<file path="src/rtl/cmd_if_pkg.sv">
// Shared definitions for the unit command interface: header/response field positions,
// FSM state encoding and the response header packer.
package cmd_if_pkg;

  localparam int unsigned HdrCmdLsb    = 0;
  localparam int unsigned HdrNargsLsb  = 16;
  localparam int unsigned HdrNargsMsb  = 23;

  localparam int unsigned RspTmoBit    = 31;
  localparam int unsigned RspPrmOvfBit = 30;
  localparam int unsigned RspArgOvfBit = 29;
  localparam int unsigned RspCntLsb    = 16;
  localparam int unsigned RspCntMsb    = 23;
  localparam int unsigned RspCodeW     = 8;

  typedef enum logic [2:0] {
    StIdle    = 3'd0,
    StArgs    = 3'd1,
    StIssue   = 3'd2,
    StWait    = 3'd3,
    StRspHdr  = 3'd4,
    StRspBody = 3'd5
  } state_e;

  function automatic logic [31:0] rsp_header(input logic                tmo,
                                             input logic                prm_ovf,
                                             input logic                arg_ovf,
                                             input logic [7:0]          cnt,
                                             input logic [RspCodeW-1:0] code);
    logic [31:0] w;
    w                         = '0;
    w[RspTmoBit]              = tmo;
    w[RspPrmOvfBit]           = prm_ovf;
    w[RspArgOvfBit]           = arg_ovf;
    w[RspCntMsb:RspCntLsb]    = cnt;
    w[RspCodeW-1:0]           = code;
    return w;
  endfunction

endpackage

</file>
<file path="src/rtl/cmd_unit_host_word_buf.sv">
// Register file of 32-bit words: synchronous write, combinational indexed read.
module word_buf #(
  parameter int unsigned DEPTH = 8,
  parameter int unsigned AW    = (DEPTH > 1) ? $clog2(DEPTH) : 1
) (
  input  logic          clk_i,
  input  logic          rst_i,
  input  logic          we_i,
  input  logic [AW-1:0] waddr_i,
  input  logic [31:0]   wdata_i,
  input  logic [AW-1:0] raddr_i,
  output logic [31:0]   rdata_o
);

  logic [31:0] mem_q [DEPTH];

  always_ff @(posedge clk_i) begin
    if (rst_i) begin
      for (int i = 0; i < int'(DEPTH); i++) mem_q[i] <= '0;
    end else if (we_i) begin
      mem_q[waddr_i] <= wdata_i;
    end
  end

  assign rdata_o = mem_q[raddr_i];

endmodule

</file>
<file path="src/rtl/cmd_unit_host.sv">
// Host side of the unit command interface: buffers a framed command, issues it to one unit,
// collects parameter words and the response code, and emits one framed response packet.
module cmd_unit_host
  import cmd_if_pkg::*;
#(
  parameter int unsigned CMD_BITS   = 8,
  parameter int unsigned MAX_ARGS   = 8,
  parameter int unsigned MAX_PARAMS = 8,
  parameter int unsigned TIMEOUT    = 65535
) (
  input  logic                clk,
  input  logic                rst,
  input  logic [31:0]         in_data,
  input  logic                in_valid,
  output logic                in_ready,
  output logic [CMD_BITS-1:0] cmd,
  output logic                cmd_ready,
  output logic [31:0]         arg_data,
  input  logic                arg_advance,
  input  logic                cmd_done,
  input  logic [31:0]         param_data,
  input  logic                param_write,
  output logic [31:0]         rsp_data,
  output logic                rsp_valid,
  output logic                rsp_last,
  input  logic                rsp_ready,
  output logic                busy
);

  localparam int unsigned AAW  = (MAX_ARGS > 1) ? $clog2(MAX_ARGS) : 1;
  localparam int unsigned PAW  = (MAX_PARAMS > 1) ? $clog2(MAX_PARAMS) : 1;
  localparam int unsigned RdW  = $clog2(MAX_ARGS + 1);
  localparam int unsigned TmoW = $clog2(TIMEOUT + 1);
  localparam logic [TmoW-1:0] TmoLast = TmoW'(TIMEOUT - 1);

  state_e              state_q, state_d;
  logic [CMD_BITS-1:0] cmd_q, cmd_d, code_q, code_d;
  logic [7:0]          nargs_q, nargs_d, arg_wr_q, arg_wr_d;
  logic [RdW-1:0]      arg_rd_q, arg_rd_d;
  logic [7:0]          prm_cnt_q, prm_cnt_d, rsp_idx_q, rsp_idx_d;
  logic [TmoW-1:0]     tmo_cnt_q, tmo_cnt_d;
  logic                tmo_q, tmo_d, arg_ovf_q, arg_ovf_d, prm_ovf_q, prm_ovf_d;

  logic        accept, arg_we, prm_we;
  logic [31:0] arg_rdata, prm_rdata;
  logic [7:0]  stored_cnt;

  word_buf #(.DEPTH(MAX_ARGS)) u_arg_buf (
    .clk_i   (clk),
    .rst_i   (rst),
    .we_i    (arg_we),
    .waddr_i (AAW'(arg_wr_q)),
    .wdata_i (in_data),
    .raddr_i (AAW'(arg_rd_q)),
    .rdata_o (arg_rdata)
  );

  word_buf #(.DEPTH(MAX_PARAMS)) u_prm_buf (
    .clk_i   (clk),
    .rst_i   (rst),
    .we_i    (prm_we),
    .waddr_i (PAW'(prm_cnt_q)),
    .wdata_i (param_data),
    .raddr_i (PAW'(rsp_idx_q)),
    .rdata_o (prm_rdata)
  );

  // in_ready is gated by rst so every output reads 0 while reset is held.
  assign in_ready   = !rst && (state_q == StIdle || state_q == StArgs);
  assign accept     = in_valid && in_ready;
  assign busy       = (state_q != StIdle);
  assign cmd        = cmd_q;
  assign stored_cnt = (32'(prm_cnt_q) < MAX_PARAMS) ? prm_cnt_q : 8'(MAX_PARAMS);
  assign arg_data   = (32'(arg_rd_q) < 32'(nargs_q) && 32'(arg_rd_q) < MAX_ARGS) ? arg_rdata : '0;

  always_comb begin
    state_d   = state_q;
    cmd_d     = cmd_q;
    code_d    = code_q;
    nargs_d   = nargs_q;
    arg_wr_d  = arg_wr_q;
    arg_rd_d  = arg_rd_q;
    prm_cnt_d = prm_cnt_q;
    rsp_idx_d = rsp_idx_q;
    tmo_cnt_d = tmo_cnt_q;
    tmo_d     = tmo_q;
    arg_ovf_d = arg_ovf_q;
    prm_ovf_d = prm_ovf_q;
    arg_we    = 1'b0;
    prm_we    = 1'b0;
    cmd_ready = 1'b0;
    rsp_valid = 1'b0;
    rsp_last  = 1'b0;
    rsp_data  = '0;

    unique case (state_q)
      StIdle: begin
        if (accept) begin
          cmd_d     = in_data[HdrCmdLsb +: CMD_BITS];
          nargs_d   = in_data[HdrNargsMsb:HdrNargsLsb];
          code_d    = '0;
          arg_wr_d  = '0;
          arg_rd_d  = '0;
          prm_cnt_d = '0;
          rsp_idx_d = '0;
          tmo_cnt_d = '0;
          tmo_d     = 1'b0;
          arg_ovf_d = 1'b0;
          prm_ovf_d = 1'b0;
          state_d   = (in_data[HdrNargsMsb:HdrNargsLsb] == 8'd0) ? StIssue : StArgs;
        end
      end
      StArgs: begin
        if (accept) begin
          if (32'(arg_wr_q) < MAX_ARGS) arg_we = 1'b1;
          else                          arg_ovf_d = 1'b1;
          arg_wr_d = arg_wr_q + 8'd1;
          if (arg_wr_q == nargs_q - 8'd1) state_d = StIssue;
        end
      end
      StIssue: begin
        cmd_ready = 1'b1;
        tmo_cnt_d = TmoW'(1);
        state_d   = StWait;
      end
      StWait: begin
        if (cmd_done) begin
          code_d  = param_data[CMD_BITS-1:0];
          state_d = StRspHdr;
        end else begin
          if (param_write) begin
            if (32'(prm_cnt_q) < MAX_PARAMS) prm_we = 1'b1;
            else                             prm_ovf_d = 1'b1;
            if (prm_cnt_q != 8'hFF) prm_cnt_d = prm_cnt_q + 8'd1;
          end
          // The counter is 0 in the issue cycle, so this fires TIMEOUT cycles after cmd_ready.
          if (tmo_cnt_q == TmoLast) begin
            tmo_d     = 1'b1;
            code_d    = '0;
            prm_cnt_d = '0;
            state_d   = StRspHdr;
          end else begin
            tmo_cnt_d = tmo_cnt_q + TmoW'(1);
          end
        end
      end
      StRspHdr: begin
        rsp_valid = 1'b1;
        rsp_data  = rsp_header(tmo_q, prm_ovf_q, arg_ovf_q, stored_cnt, RspCodeW'(code_q));
        rsp_last  = (stored_cnt == 8'd0);
        if (rsp_ready) begin
          rsp_idx_d = '0;
          state_d   = rsp_last ? StIdle : StRspBody;
        end
      end
      StRspBody: begin
        rsp_valid = 1'b1;
        rsp_data  = prm_rdata;
        rsp_last  = (rsp_idx_q == stored_cnt - 8'd1);
        if (rsp_ready) begin
          if (rsp_last) state_d = StIdle;
          else          rsp_idx_d = rsp_idx_q + 8'd1;
        end
      end
      default: state_d = StIdle;
    endcase

    if ((state_q == StIssue || state_q == StWait) && arg_advance && 32'(arg_rd_q) < MAX_ARGS) begin
      arg_rd_d = arg_rd_q + RdW'(1);
    end
  end

  always_ff @(posedge clk) begin
    if (rst) begin
      state_q   <= StIdle;
      cmd_q     <= '0;
      code_q    <= '0;
      nargs_q   <= '0;
      arg_wr_q  <= '0;
      arg_rd_q  <= '0;
      prm_cnt_q <= '0;
      rsp_idx_q <= '0;
      tmo_cnt_q <= '0;
      tmo_q     <= 1'b0;
      arg_ovf_q <= 1'b0;
      prm_ovf_q <= 1'b0;
    end else begin
      state_q   <= state_d;
      cmd_q     <= cmd_d;
      code_q    <= code_d;
      nargs_q   <= nargs_d;
      arg_wr_q  <= arg_wr_d;
      arg_rd_q  <= arg_rd_d;
      prm_cnt_q <= prm_cnt_d;
      rsp_idx_q <= rsp_idx_d;
      tmo_cnt_q <= tmo_cnt_d;
      tmo_q     <= tmo_d;
      arg_ovf_q <= arg_ovf_d;
      prm_ovf_q <= prm_ovf_d;
    end
  end

endmodule

</file>
<file path="config.mk">
export PLATFORM = ihp-sg13g2
export DESIGN_NAME = cmd_unit_host
export DESIGN_NICKNAME = d
export VERILOG_FILES = /design/src/rtl/cmd_if_pkg.sv /design/src/rtl/cmd_unit_host_word_buf.sv /design/src/rtl/cmd_unit_host.sv
export SDC_FILE = /design/constraint.sdc
export NUM_CORES = 1
export LEC_CHECK = 0
export BUFFER_PORTS_ARGS = -buffer_cell sg13g2_buf_2
export CAP_MARGIN = 20
export CORE_MARGIN = 17
export CORE_UTILIZATION = 35
export CTS_BUF_LIST = sg13g2_buf_2 sg13g2_buf_4 sg13g2_buf_8
export DETAILED_ROUTE_END_ITERATION = 16
export PLACE_DENSITY = 0.48
export SYNTH_ARGS = -nofsm -noshare
export SYNTH_HDL_FRONTEND = slang
export SYNTH_HIERARCHICAL = 1
export SYNTH_SLANG_ARGS = --single-unit
</file>
<file path="constraint.sdc">
create_clock -name clk -period 4.58 [get_ports clk]
set_input_delay 0 -clock clk [delete_from_list [all_inputs] [get_ports clk]]
set_output_delay 0 -clock clk [all_outputs]
set_load 0.1 [all_outputs]
</file>
==> impl.org, run 1 <==
** GRT
- GR Overflow Total :: 0
- The number of antenna violations at the first check in global routing came to 0.
- The first global-routing pass estimated 169 mm of wire.
- Entering global routing, the biggest net connects 17 pins.
- In the global route stage, overall resource usage came out at 0.0762.
- Number of global-route vias before repair :: 22,600

** CTS
- Post-cts sizing count :: 0
- The clock reaches the later pin of the worst-skew pair after 390 ps.
- Total number of H-tree levels :: 4
- Setup Fix Bufs, Post-CTS :: 0
- Clock tree from TritonCTS :: done
- Clock transition time at the flip-flop clock pins of the worst setup and hold paths :: 30 ps
- TritonCTS created 91 clock buffers.
- Clock root buffer master :: sg13g2_buf_8
- Clk sink count :: 586
- In this run the deepest clock path goes through 3 buffers.

** Finish
- Share of the core filled with cells in the final layout :: 0.408
- Share of layout cells above drive strength 1 :: 0.0787
- N_diodes :: 0
- Synthesis-to-layout area growth :: 15.1%
- The top cell types in the final layout, fill and taps aside, are sg13g2_dfrbpq_1, sg13g2_tiehi, sg13g2_mux2_1.
- For this run, the post-layout net count is 3,583.

** Worst setup path
- Setup slack on the worst flop-to-flop path :: 2100 ps
- The worst setup path is launched from a flip-flop.
- Data required time at the worst endpoint :: 4580 ps
- Source of the worst register-to-register timing path :: state_q[2]
- Category of the worst setup path capture point :: primary output
- Max Fanout on Critical Path :: 8
- Kind of critical path :: reg -> out
- The endpoint identified for the worst register-to-register timing path is u_arg_buf/mem_q[0][16].
- Critical Path Start :: arg_rd_q[2]
- WP data arrival :: 2750 ps
- The number of cells on the worst reg-to-reg path is 9.

** Timing
- Tightest slew margin relative to the limit :: 0.755
- The final number of max-transition violations was 0.
- Across all setup checks in the final design, the least slack found is 1830 ps.
- Final Cycle Share :: 0.600
- Adding up every negative setup slack in the final design gives 0 ps.
- The max-fanout violation count came to 1.
- Slew at the pin with the worst max-slew slack :: 614 ps
- Setup repair after global routing left no endpoint under its margin.
- Fmax :: 364 MHz
- Setup-failing EPs final :: 0
- The count of endpoints failing hold in the final timing report came to 0.
- Final period demand of the worst path :: 2750 ps
- Across the routed clock network, the largest skew measured is 20.3 ps.

** Route
- In the routed design, unresolved DRC markers number 0.
- Remaining antenna violation count :: 0
- Vias per cell :: 5.73
- Drt total wl :: 112 mm
- 1st-iter DRT viols :: 698
- Number of iterations in the first detailed-routing pass :: 4
- DR top layer :: Metal4
- After detailed routing, the average wire length per cell comes to 31.7 um.
- Detailed routing placed a total of 49.7 mm of wire on Metal3.
- Summed over all nets, wire length on Metal4 after detailed routing comes to 666 um.
- The final route contains 20,200 vias.
- For this block, wires on Metal2 add up to 61.2 mm.

** Flow run
- Maxcap violations :: 0

** Hold path
- Hold_sp :: in_data[5]
- Cells on Worst Hold Path :: 4
- Hold worst-path end :: cmd[5]
- Class of the tightest hold or removal check :: in -> reg

** Synth
- The share of the Yosys chip area taken by registers is 0.510.
- Seq cells post-synth :: 586
- Cells after synthesis :: 2,604
- Distinct cell type count after synthesis :: 38
- Cell area after synthesis :: 56,300 um2
- A synthesized cell averages 21.6 um2.
- Total of warnings raised by yosys :: 5

** Floorplan
- The design received a total of 0 well taps at floorplan.
- Initial core utilization :: 0.354
- The floorplan has 105 rows.
- Top-Level Pins :: 148
- Standard cell core area :: 159,000 um2
- The die covers 189,000 um2.
- Vertical die dimension :: 435 um
- Measured along the x axis, the die boundary spans 435 um.

** Place
- The congestion estimate from routability-driven global placement came to 0.478.
- The count of buffers added on input and output ports is 147.
- Prior to clock tree synthesis, the placed netlist has a worst setup slack of 2020 ps.
- Post-DP HPWL :: 82.8 mm

** Power
- Static power due to leakage :: 6180 nW
- The completed layout was analyzed and its total power is 10.2 mW.
- Power spread over the standard cell area amounts to 158 nW/um2.
- VDD sags by at most 1.83 mV.

** Status
- The checks that failed: max-fanout violations.
- The run finished, with violations left.
==> power by group <==
group          internal [mW]  total [mW]  switching, mW
clock                   1.56        2.90           1.33
combinational          0.110       0.373          0.262
sequential              6.94        6.95        0.00805
total                   8.61        10.2           1.60
==> registers in the layout, summed over array words and instances, names as in the netlist <==
signal / flops
u_arg_buf/mem_q: 256
u_prm_buf/mem_q: 256
tmo_cnt_q: 16
arg_wr_q: 8
cmd: 8
code_q: 8
nargs_q: 8
prm_cnt_q: 8
rsp_idx_q: 8
arg_rd_q: 4
state_q: 3
arg_ovf_q: 1
prm_ovf_q: 1
tmo_q: 1
==> per-stage QoR <==
step | area (um2) | cells | hold slack [ps]
detailed placement | 61400 | 3348 | 199
floorplan | 60600 | 3187 | 106
CTS | 64800 | 3518 | 22.8
global placement | 61400 | 3348 | 193
finish | 64900 | 3519 | 179
global route | 64900 | 3519 | 57.5
==> layer usage <==
layer,vias to the layer above,GRT usage
Metal5,-,0
Metal3,105,0.125
Metal1,10800,-
Metal4,0,0
Metal2,9242,0.185
==> worst max-delay path by stage <==
| stage | to | cells past startpoint | slack [ps] |
|---|---|---|---|
| 2_1_floorplan | rsp_last | 8 | 2850 |
| 3_3_place_gp | u_arg_buf/mem_q[0][16] | 9 | 2040 |
| 3_5_place_dp | u_arg_buf/mem_q[0][23] | 9 | 2020 |
| 4_1_cts | arg_data[19] | 7 | 1700 |
| 5_1_grt | arg_data[19] | 7 | 1520 |
| 6_report | arg_data[19] | 7 | 1830 |
==> repair_timing <==
| item | 4_1_cts | 5_1_grt |
|---|---|---|
| hold buffers | 70 | 1 |
| endpoints found under the hold margin | 523 | 1 |
| setup endpoints to repair | 0 | 0 |
==> synthesized netlist by cell type, drive strengths merged <==
library cell / instances / area (um2)
a21o: 5 / 63.5
a21oi: 65 / 601
a221oi: 7 / 102
a22oi: 18 / 195
and2: 62 / 562
and3: 3 / 38.1
and4: 3 / 43.5
buf: 257 / 2470
dfrbpq: 586 / 28700
inv: 22 / 120
mux2: 582 / 10600
mux4: 128 / 4880
nand2: 93 / 675
nand2b: 21 / 201
nand3: 18 / 163
nand3b: 10 / 127
nand4: 8 / 87.1
nor2: 82 / 621
nor2b: 523 / 4750
nor3: 27 / 318
nor4: 16 / 240
o21ai: 24 / 218
or2: 6 / 54.4
or3: 6 / 78.0
or4: 4 / 58.1
tiehi: 3 / 21.8
xnor2: 11 / 160
xor2: 14 / 203
==> area by class of cell <==
| cell class | count | area (um2) |
|---|---|---|
| sequential | 586 | 28700 |
| tie | 586 | 4250 |
| timing repair buffer | 489 | 4460 |
| clock buffer | 97 | 2290 |
| multi-input combinational | 1736 | 25000 |
| inverter | 22 | 120 |
| clock inverter | 3 | 21.8 |
| fill | 9606 | 94200 |
==> cell families (layout without fill, tap and decap cells) <==
group,after synthesis,in the layout,synth area share
DFF,586,586,0.510
buffers and inverters,279,611,0.0461
and+or+nand+nor,882,882,0.142
other,3,586,0.000387
xor gates and xnor gates,25,25,0.00644
AOI/OAI and AO/OA,119,119,0.0209
muxes,710,710,0.274
==> worst max-delay path, stage by stage (launching register included) <==
cell,delay (ps)
sg13g2_dfrbpq_1,340
sg13g2_buf_1,390
sg13g2_buf_1,390
sg13g2_buf_1,470
sg13g2_mux4_1,340
sg13g2_mux2_1,140
sg13g2_and2_1,80
sg13g2_buf_2,190
(Power assumes the default switching activity.)
==> inputs of run 2 (changes only) <==
--- a/config.mk
+++ b/config.mk
@@ -11,7 +11,7 @@
 export CORE_UTILIZATION = 35
 export CTS_BUF_LIST = sg13g2_buf_2 sg13g2_buf_4 sg13g2_buf_8
 export DETAILED_ROUTE_END_ITERATION = 16
-export PLACE_DENSITY = 0.48
+export PLACE_DENSITY = 0.5
 export SYNTH_ARGS = -nofsm -noshare
 export SYNTH_HDL_FRONTEND = slang
 export SYNTH_HIERARCHICAL = 1
==> constraint.sdc (replaced) <==
create_clock -name clk -period 2.3 [get_ports clk]
set_input_delay 0 -clock clk [delete_from_list [all_inputs] [get_ports clk]]
set_output_delay 0 -clock clk [all_outputs]
set_load 0.1 [all_outputs]
==> run 2 against run 1 <==
Effect of this change: combinational power up 100%; critical path depth unchanged; first-iteration DRC count is 15% higher; total power rose by 99%; setup slack got worse by 1700 ps; largest cell class unchanged; the run still ends with max-fanout violations unresolved; critical endpoint is now rsp_data[17]; hold slack worse by 130 ps; non-clock buffer count is 25 higher; sequential share of layout area shrank 0.75 points; sequential cell count stayed put.
==> impl.org, run 2 (synthesized netlist as in run 1, its figures left out) <==
** GRT
- Entering global routing, the biggest net connects 17 pins.
- Initial antenna violation count :: 0
- The first global-routing pass estimated 170 mm of wire.
- In the global route stage, overall resource usage came out at 0.0770.
- For this run the aggregate overflow at the end of global routing stands at 0.
- Number of global-route vias before repair :: 22,500

** Place
- Once placement finished, the instance area stood at 62,500 um2.
- After legalization and detailed placement, the total HPWL measured 83.8 mm.
- Routability Congestion :: 0.480
- Number of port buffers :: 147

** Timing
- At the pin with the least slew margin, the transition time is 688 ps.
- Worst clock skew :: 8.36 ps
- Setup-failing EPs final :: 0
- Fmax :: 470 MHz
- Final Max Slew Viols :: 0
- The max-fanout violation count was 1.
- The worst path in the final design needs a cycle of 2130 ps, including I/O delays and setup.
- Final hold violation count :: 0
- Sum of negative setup slack :: 0 ps
- Final Cycle Share :: 0.925
- Tightest slew margin relative to the limit :: 0.725
- Setup repair after global routing left no endpoint under its margin.

** Floorplan
- Initial core utilization :: 0.354
- Die width :: 435 um
- Area of the die :: 189,000 um2
- For this design the top-level I/O count stands at 148.
- The die is 435 um tall.
- In this run the core area contains 105 standard-cell rows.
- Standard cell core area :: 159,000 um2
- The design received a total of 0 well taps at floorplan.

** Finish
- Counting the fill cells in the layout gives 9,496.
- Of the cells placed in the final design, the portion with a size suffix greater than 1 is 0.0984.
- The net count of the finished layout is 3,608.
- In the layout the commonest cells are sg13g2_dfrbpq_1, sg13g2_tiehi, sg13g2_mux2_1.
- Summing all multi-input logic gate instances after layout gives 25,000 um2.
- Synthesis-to-layout area growth :: 17.1%
- The finished cells cover 66,000 um2.
- The largest registers in the layout are u_arg_buf/mem_q (256), u_prm_buf/mem_q (256), tmo_cnt_q (16).
- The number of antenna diodes in the final layout is 0.
- Registers take 28,700 um2.

** CTS
- Clock Tree Buf Depth :: 3
- In this run, CTS created clock tree buffers numbering 91.
- Clock root buffer master :: sg13g2_buf_8
- TritonCTS built the clock tree.
- Worst-Skew Late Latency :: 380 ps
- Total number of H-tree levels :: 4
- Clock-pin slew was measured on the worst setup and hold paths at 30 ps.
- Clk sink count :: 586

** Worst setup path
- Walking the worst path, the cells encountered are buf_1, buf_2, buf_2, mux2_1, a22oi_1, nor2_1, buf_2.
- The largest single stage delay on the critical path is 280 ps.
- Setup slack on the worst flop-to-flop path :: 220 ps
- The number of cells on the worst reg-to-reg path is 8.
- STA classifies the critical path endpoint as a primary output.
- By startpoint and endpoint, the worst setup path is classified as reg -> out.
- Data on the critical path is required at its endpoint by 2300 ps.
- Source of the worst register-to-register timing path :: state_q[1]
- WP data arrival :: 2130 ps
- Worst setup SP type :: flip-flop
- In this run the worst path has a maximum fanout of 8.
- Capturing point of the worst reg2reg path :: u_prm_buf/mem_q[7][9]
- Most frequent cell on the critical path :: sg13g2_buf_2
- Among all stages on the critical path, the largest delay is contributed by sg13g2_buf_1.

** Route
- Routed via count :: 20,400
- Routed length on Metal3 :: 50.4 mm
- Wire length per cell after detailed routing :: 31.9 um
- In the routed layout, each cell is associated on average with a via count of 5.75.
- After detailed routing, the Metal4 layer carries 1.20 mm of wire.
- DR top layer :: Metal4
- 1st-iter DRT viols :: 800
- In the routed design, unresolved DRC markers number 0.
- Before antenna repair, the detailed router went through 4 iterations.
- Routed Metal2 length :: 61.5 mm
- In this run the remaining antenna-violating nets after routing total 0.
- Summed over all layers, the routed wires come to 113 mm.

** Power
- Across the VDD grid, the largest voltage drop is 5.84 mV.
- In this run the power density over the cells is 309 nW/um2.
- Summed over all cells, the static leakage comes to 6160 nW.

** Flow run
- The tool flagged a number of max-cap violations equal to 0.

** Hold path
- The worst hold path belongs to the class in -> reg.
- Hold worst-path end :: cmd[0]
- The worst hold path was traced through 5 stages.
- Hold_sp :: in_valid

** Status
- The run finished, with violations left.
- Violations in the final reports :: max-fanout violations
run 2: final cells by class:
cell class,count,area share
repair buffers,514,0.0845
multi-input cells,1736,0.379
tie cells,586,0.0645
inverters,22,0.00182
flip-flops and latches,586,0.435
clock buffers,97,0.0347
clock inverters,5,0.000440
run 2: critical path, delay by kind of cell (launching register included):
family,cells,cell delay [ps]
AO/OA/AOI/OAI,1,90
buffers and inverters,4,1000
flip-flops,1,250
multiplexers,1,200
AND/OR/NAND/NOR,1,210
run 2: power breakdown:
group	total, mW	internal, mW	switching, mW
logic	0.752	0.223	0.529
clock network	5.80	3.11	2.68
registers	13.8	13.8	0.0164
run 2: per-layer routing:
layer   GRT usage  vias up
Metal1          -    10900
Metal2      0.187     9362
Metal3      0.126      161
Metal4   0.000527        0
Metal5          0        -
run 2: how the worst max path moves through the flow:
stage               depth (start not counted)  slack (ps)                     end          from
floorplan                                   8         570                rsp_last  prm_cnt_q[3]
global placement                            8         200  u_prm_buf/mem_q[1][11]    state_q[1]
detailed placement                          8         190  u_prm_buf/mem_q[1][19]    state_q[1]
CTS                                         8           2             rsp_data[4]  rsp_idx_q[2]
global route                                6           1            arg_data[13]   arg_rd_q[2]
finish                                      7         170            rsp_data[17]  rsp_idx_q[0]
run 2: stage by stage:
stage	power, mW	util	hold WS (ps)	worst slack [ps]	cells
after floorplan	14.4	-	106	574	3187
after global placement	14.6	0.393	184	196	3376
after detailed placement	14.7	0.393	194	188	3376
after CTS	20.5	0.414	0.771	1.55	3545
after global routing	21.0	0.415	10.6	1.00	3546
final	20.4	0.415	45.8	172	3546
run 2: repair_timing:
item	4_1_cts	5_1_grt
pin swaps	0	2
endpoints found under the hold margin	525	0
setup buffers	0	1
setup endpoints to repair	43	16
resized for setup	6	10
hold buffers	67	0
==> inputs of run 3 (changes only) <==
--- a/config.mk
+++ b/config.mk
@@ -8,10 +8,10 @@
 export BUFFER_PORTS_ARGS = -buffer_cell sg13g2_buf_2
 export CAP_MARGIN = 20
 export CORE_MARGIN = 17
-export CORE_UTILIZATION = 35
+export CORE_UTILIZATION = 45
 export CTS_BUF_LIST = sg13g2_buf_2 sg13g2_buf_4 sg13g2_buf_8
 export DETAILED_ROUTE_END_ITERATION = 16
-export PLACE_DENSITY = 0.5
+export PLACE_DENSITY_LB_ADDON = 0.3
 export SYNTH_ARGS = -nofsm -noshare
 export SYNTH_HDL_FRONTEND = slang
 export SYNTH_HIERARCHICAL = 1
==> run 3 against run 2 <==
Effect of this change: the run still ends with max-fanout violations unresolved; count of clock-buffer cells in the layout unchanged; combinational power decreased by 1%; clock power decreased by 2%; core utilization increased by 11 points; setup slack got worse by 1.5 ps.
==> impl.org, run 3 (synthesized netlist as in run 1, its figures left out) <==
** Place
- DP Worst Slack :: 96.4 ps
- The congestion estimate from routability-driven global placement came to 0.480.
- Post-DP HPWL :: 79.5 mm
- Input and output buffers added on the ports amount to 147.
- Placed Cells incl. Taps :: 3,374

** Worst setup path
- In this run the worst path has a maximum fanout of 8.
- STA classifies the critical path startpoint as a flip-flop.
- By startpoint and endpoint, the worst setup path is classified as reg -> out.
- Critical Path Start :: rsp_idx_q[2]
- At the worst endpoint, the required time is 2300 ps.
- Number of cell instances on the worst register-to-register path :: 8
- The worst register-to-register path ends at u_prm_buf/mem_q[2][14].
- STA puts the critical path data arrival time at 2130 ps.
- Setup slack on the worst flop-to-flop path :: 190 ps
- CP endpoint :: rsp_data[8]
- In this run the critical register-to-register path is launched from state_q[1].
- Category of the worst setup path capture point :: primary output

** Route
- Routed length on Metal3 :: 45.9 mm
- In the detailed route, the total length drawn on Metal4 is 1.59 mm.
- Drt total wl :: 106 mm
- The pre-antenna-repair detailed-routing pass consisted of 4 iterations.
- In the routed design, unresolved DRC markers number 0.
- Remaining antenna violation count :: 0
- Routed Metal2 length :: 58.3 mm
- Vias per cell :: 5.81
- Dividing the detail-routed wire length by the instance count gives 29.8 um.
- Routed via count :: 20,600
- The detailed router finished its first iteration with 816 violations.

** Finish
- Leaving out fill and tap cells, the most frequent cells in the layout are sg13g2_dfrbpq_1, sg13g2_tiehi, sg13g2_mux2_1.
- Share of layout cells above drive strength 1 :: 0.0926
- The repair_antennas step left the layout with diodes totalling 0.
- Final layout net count :: 3,609
- Synthesis-to-layout area growth :: 16.7%
- The finished layout holds 3,544 standard cells, fillers aside.
- In the final layout, the registers with the most flip-flops are u_arg_buf/mem_q (256), u_prm_buf/mem_q (256), tmo_cnt_q (16).

** Floorplan
- After floorplanning, the core was sized to cover 124,000 um2.
- Die width :: 388 um
- Tap insertion was completed with 0 tapcells.
- Placement row count :: 93
- The initial utilization of the core area, before any placement, comes to 0.453.
- Top-Level Pins :: 148
- Area of the die :: 150,000 um2
- Vertical die dimension :: 388 um

** GRT
- Entering global routing, the biggest net connects 17 pins.
- Across every metal layer, demand over resource in global routing totals 0.0904.
- Initial antenna violation count :: 2
- The number of global-route vias before repair came to 22,300.
- For this run the aggregate overflow at the end of global routing stands at 0.
- The first global-routing pass estimated 161 mm of wire.

** Timing
- Final Cycle Share :: 0.926
- Worst hold margin :: 49.7 ps
- The worst path needs 2130 ps of the cycle, external delays included.
- The final number of max-transition violations was 0.
- Tightest slew margin relative to the limit :: 0.769
- Setup total negative slack on the finished layout was measured at 0 ps.
- Worst clock skew :: 10.6 ps
- Based on the critical path, the design can be clocked at up to 470 MHz.
- Pins over their fanout limit :: 1
- Setup repair after global routing left no endpoint under its margin.
- Setup violations remaining at the end of the flow were counted as 0.
- For the pin with the worst max-slew slack, the measured transition is 579 ps.
- Final hold violation count :: 0
- Final worst-path setup slack :: 170 ps

** Flow run
- Across the run, the number of max-cap violations was 0.

** Power
- The analysis attributes to cell leakage a power of 4010 nW.
- Power per unit of standard cell area :: 308 nW/um2
- Worst vdd ir :: 6.94 mV

** CTS
- TritonCTS built the clock tree.
- For the worst-skew pair, the clock arrives at the later sink with an insertion delay of 390 ps.
- The tree built by TritonCTS fans out to 586 sinks.
- Clock Tree Buf Depth :: 3
- CTS placed an instance of sg13g2_buf_8 at the clock tree root.
- TritonCTS created 91 clock buffers.
- Clock transition time at the flip-flop clock pins of the worst setup and hold paths :: 30 ps
- The clock tree synthesis step divided the H-tree into 4 levels.

** Status
- Outcome :: complete, but fails checks
- Violations in the final reports :: max-fanout violations

** Hold path
- Class of the tightest hold or removal check :: in -> reg
## run 3: cell count changes in the layout (fill, tap and decap cells not counted), sizes merged
| cell | delta |
|---|---|
| dlygate4sd3 | +2 |
| inv | -3 |
| buf | -1 |
## run 3: worst max-delay path, stage by stage, from the launching register on
cell	delay, ps
sg13g2_dfrbpq_1	240
sg13g2_buf_1	330
sg13g2_buf_1	450
sg13g2_mux4_1	340
sg13g2_mux2_1	160
sg13g2_and2_1	110
sg13g2_buf_8	110
## run 3: cell type report
| class | count | area [um2] |
|---|---|---|
| Timing Repair Buffer | 515 | 5370 |
| Multi-Input combinational cell | 1736 | 25000 |
| Inverter | 22 | 120 |
| Tie cell | 586 | 4250 |
| Sequential cell | 586 | 28700 |
| Clock inverter | 2 | 18.1 |
| Clock buffer | 97 | 2290 |
| Fill cell | 6642 | 58400 |
## run 3: how the worst min path moves through the flow
| stage | startpoint | to | slack [ps] | cells after the start |
|---|---|---|---|---|
| after floorplan | in_data[0] | cmd[0] | 110 | 2 |
| after global placement | in_data[2] | cmd[2] | 180 | 3 |
| after detailed placement | in_data[6] | cmd[6] | 200 | 3 |
| after CTS | in_valid | cmd[0] | 5 | 5 |
| after global routing | in_valid | cmd[0] | 10 | 5 |
| final | in_valid | cmd[0] | 50 | 5 |
## run 3: power breakdown
part | internal [mW] | switching, mW | total [mW]
clock | 3.11 | 2.56 | 5.67
combinational | 0.219 | 0.522 | 0.742
sequential | 13.8 | 0.0163 | 13.8
total | 17.1 | 3.10 | 20.2
## run 3: repair_timing
item / CTS / global route
hold buffers: 69 / 0
setup buffers: 0 / 2
setup endpoints to repair: 24 / 49
cloned: 0 / 0
resized for setup: 1 / 4
hold endpoints to repair: 504 / 0
pin swaps: 0 / 2
## run 3: stage by stage
step | util | area, um2 | power [mW]
4_1_cts | 0.529 | 65700 | 20.3
2_1_floorplan | - | 60600 | 14.4
5_1_grt | 0.529 | 65800 | 20.8
6_report | 0.529 | 65800 | 20.2
3_5_place_dp | 0.501 | 62300 | 14.6
3_3_place_gp | 0.501 | 62300 | 14.6
## run 3: routing by layer
| layer | part of all wire | up-vias | track usage |
|---|---|---|---|
| Metal5 | 0.00028 | - | 0 |
| Metal4 | 0.015 | 6 | 0.00114 |
| Metal3 | 0.43 | 235 | 0.143 |
| Metal2 | 0.55 | 9462 | 0.225 |
| Metal1 | - | 10900 | - |
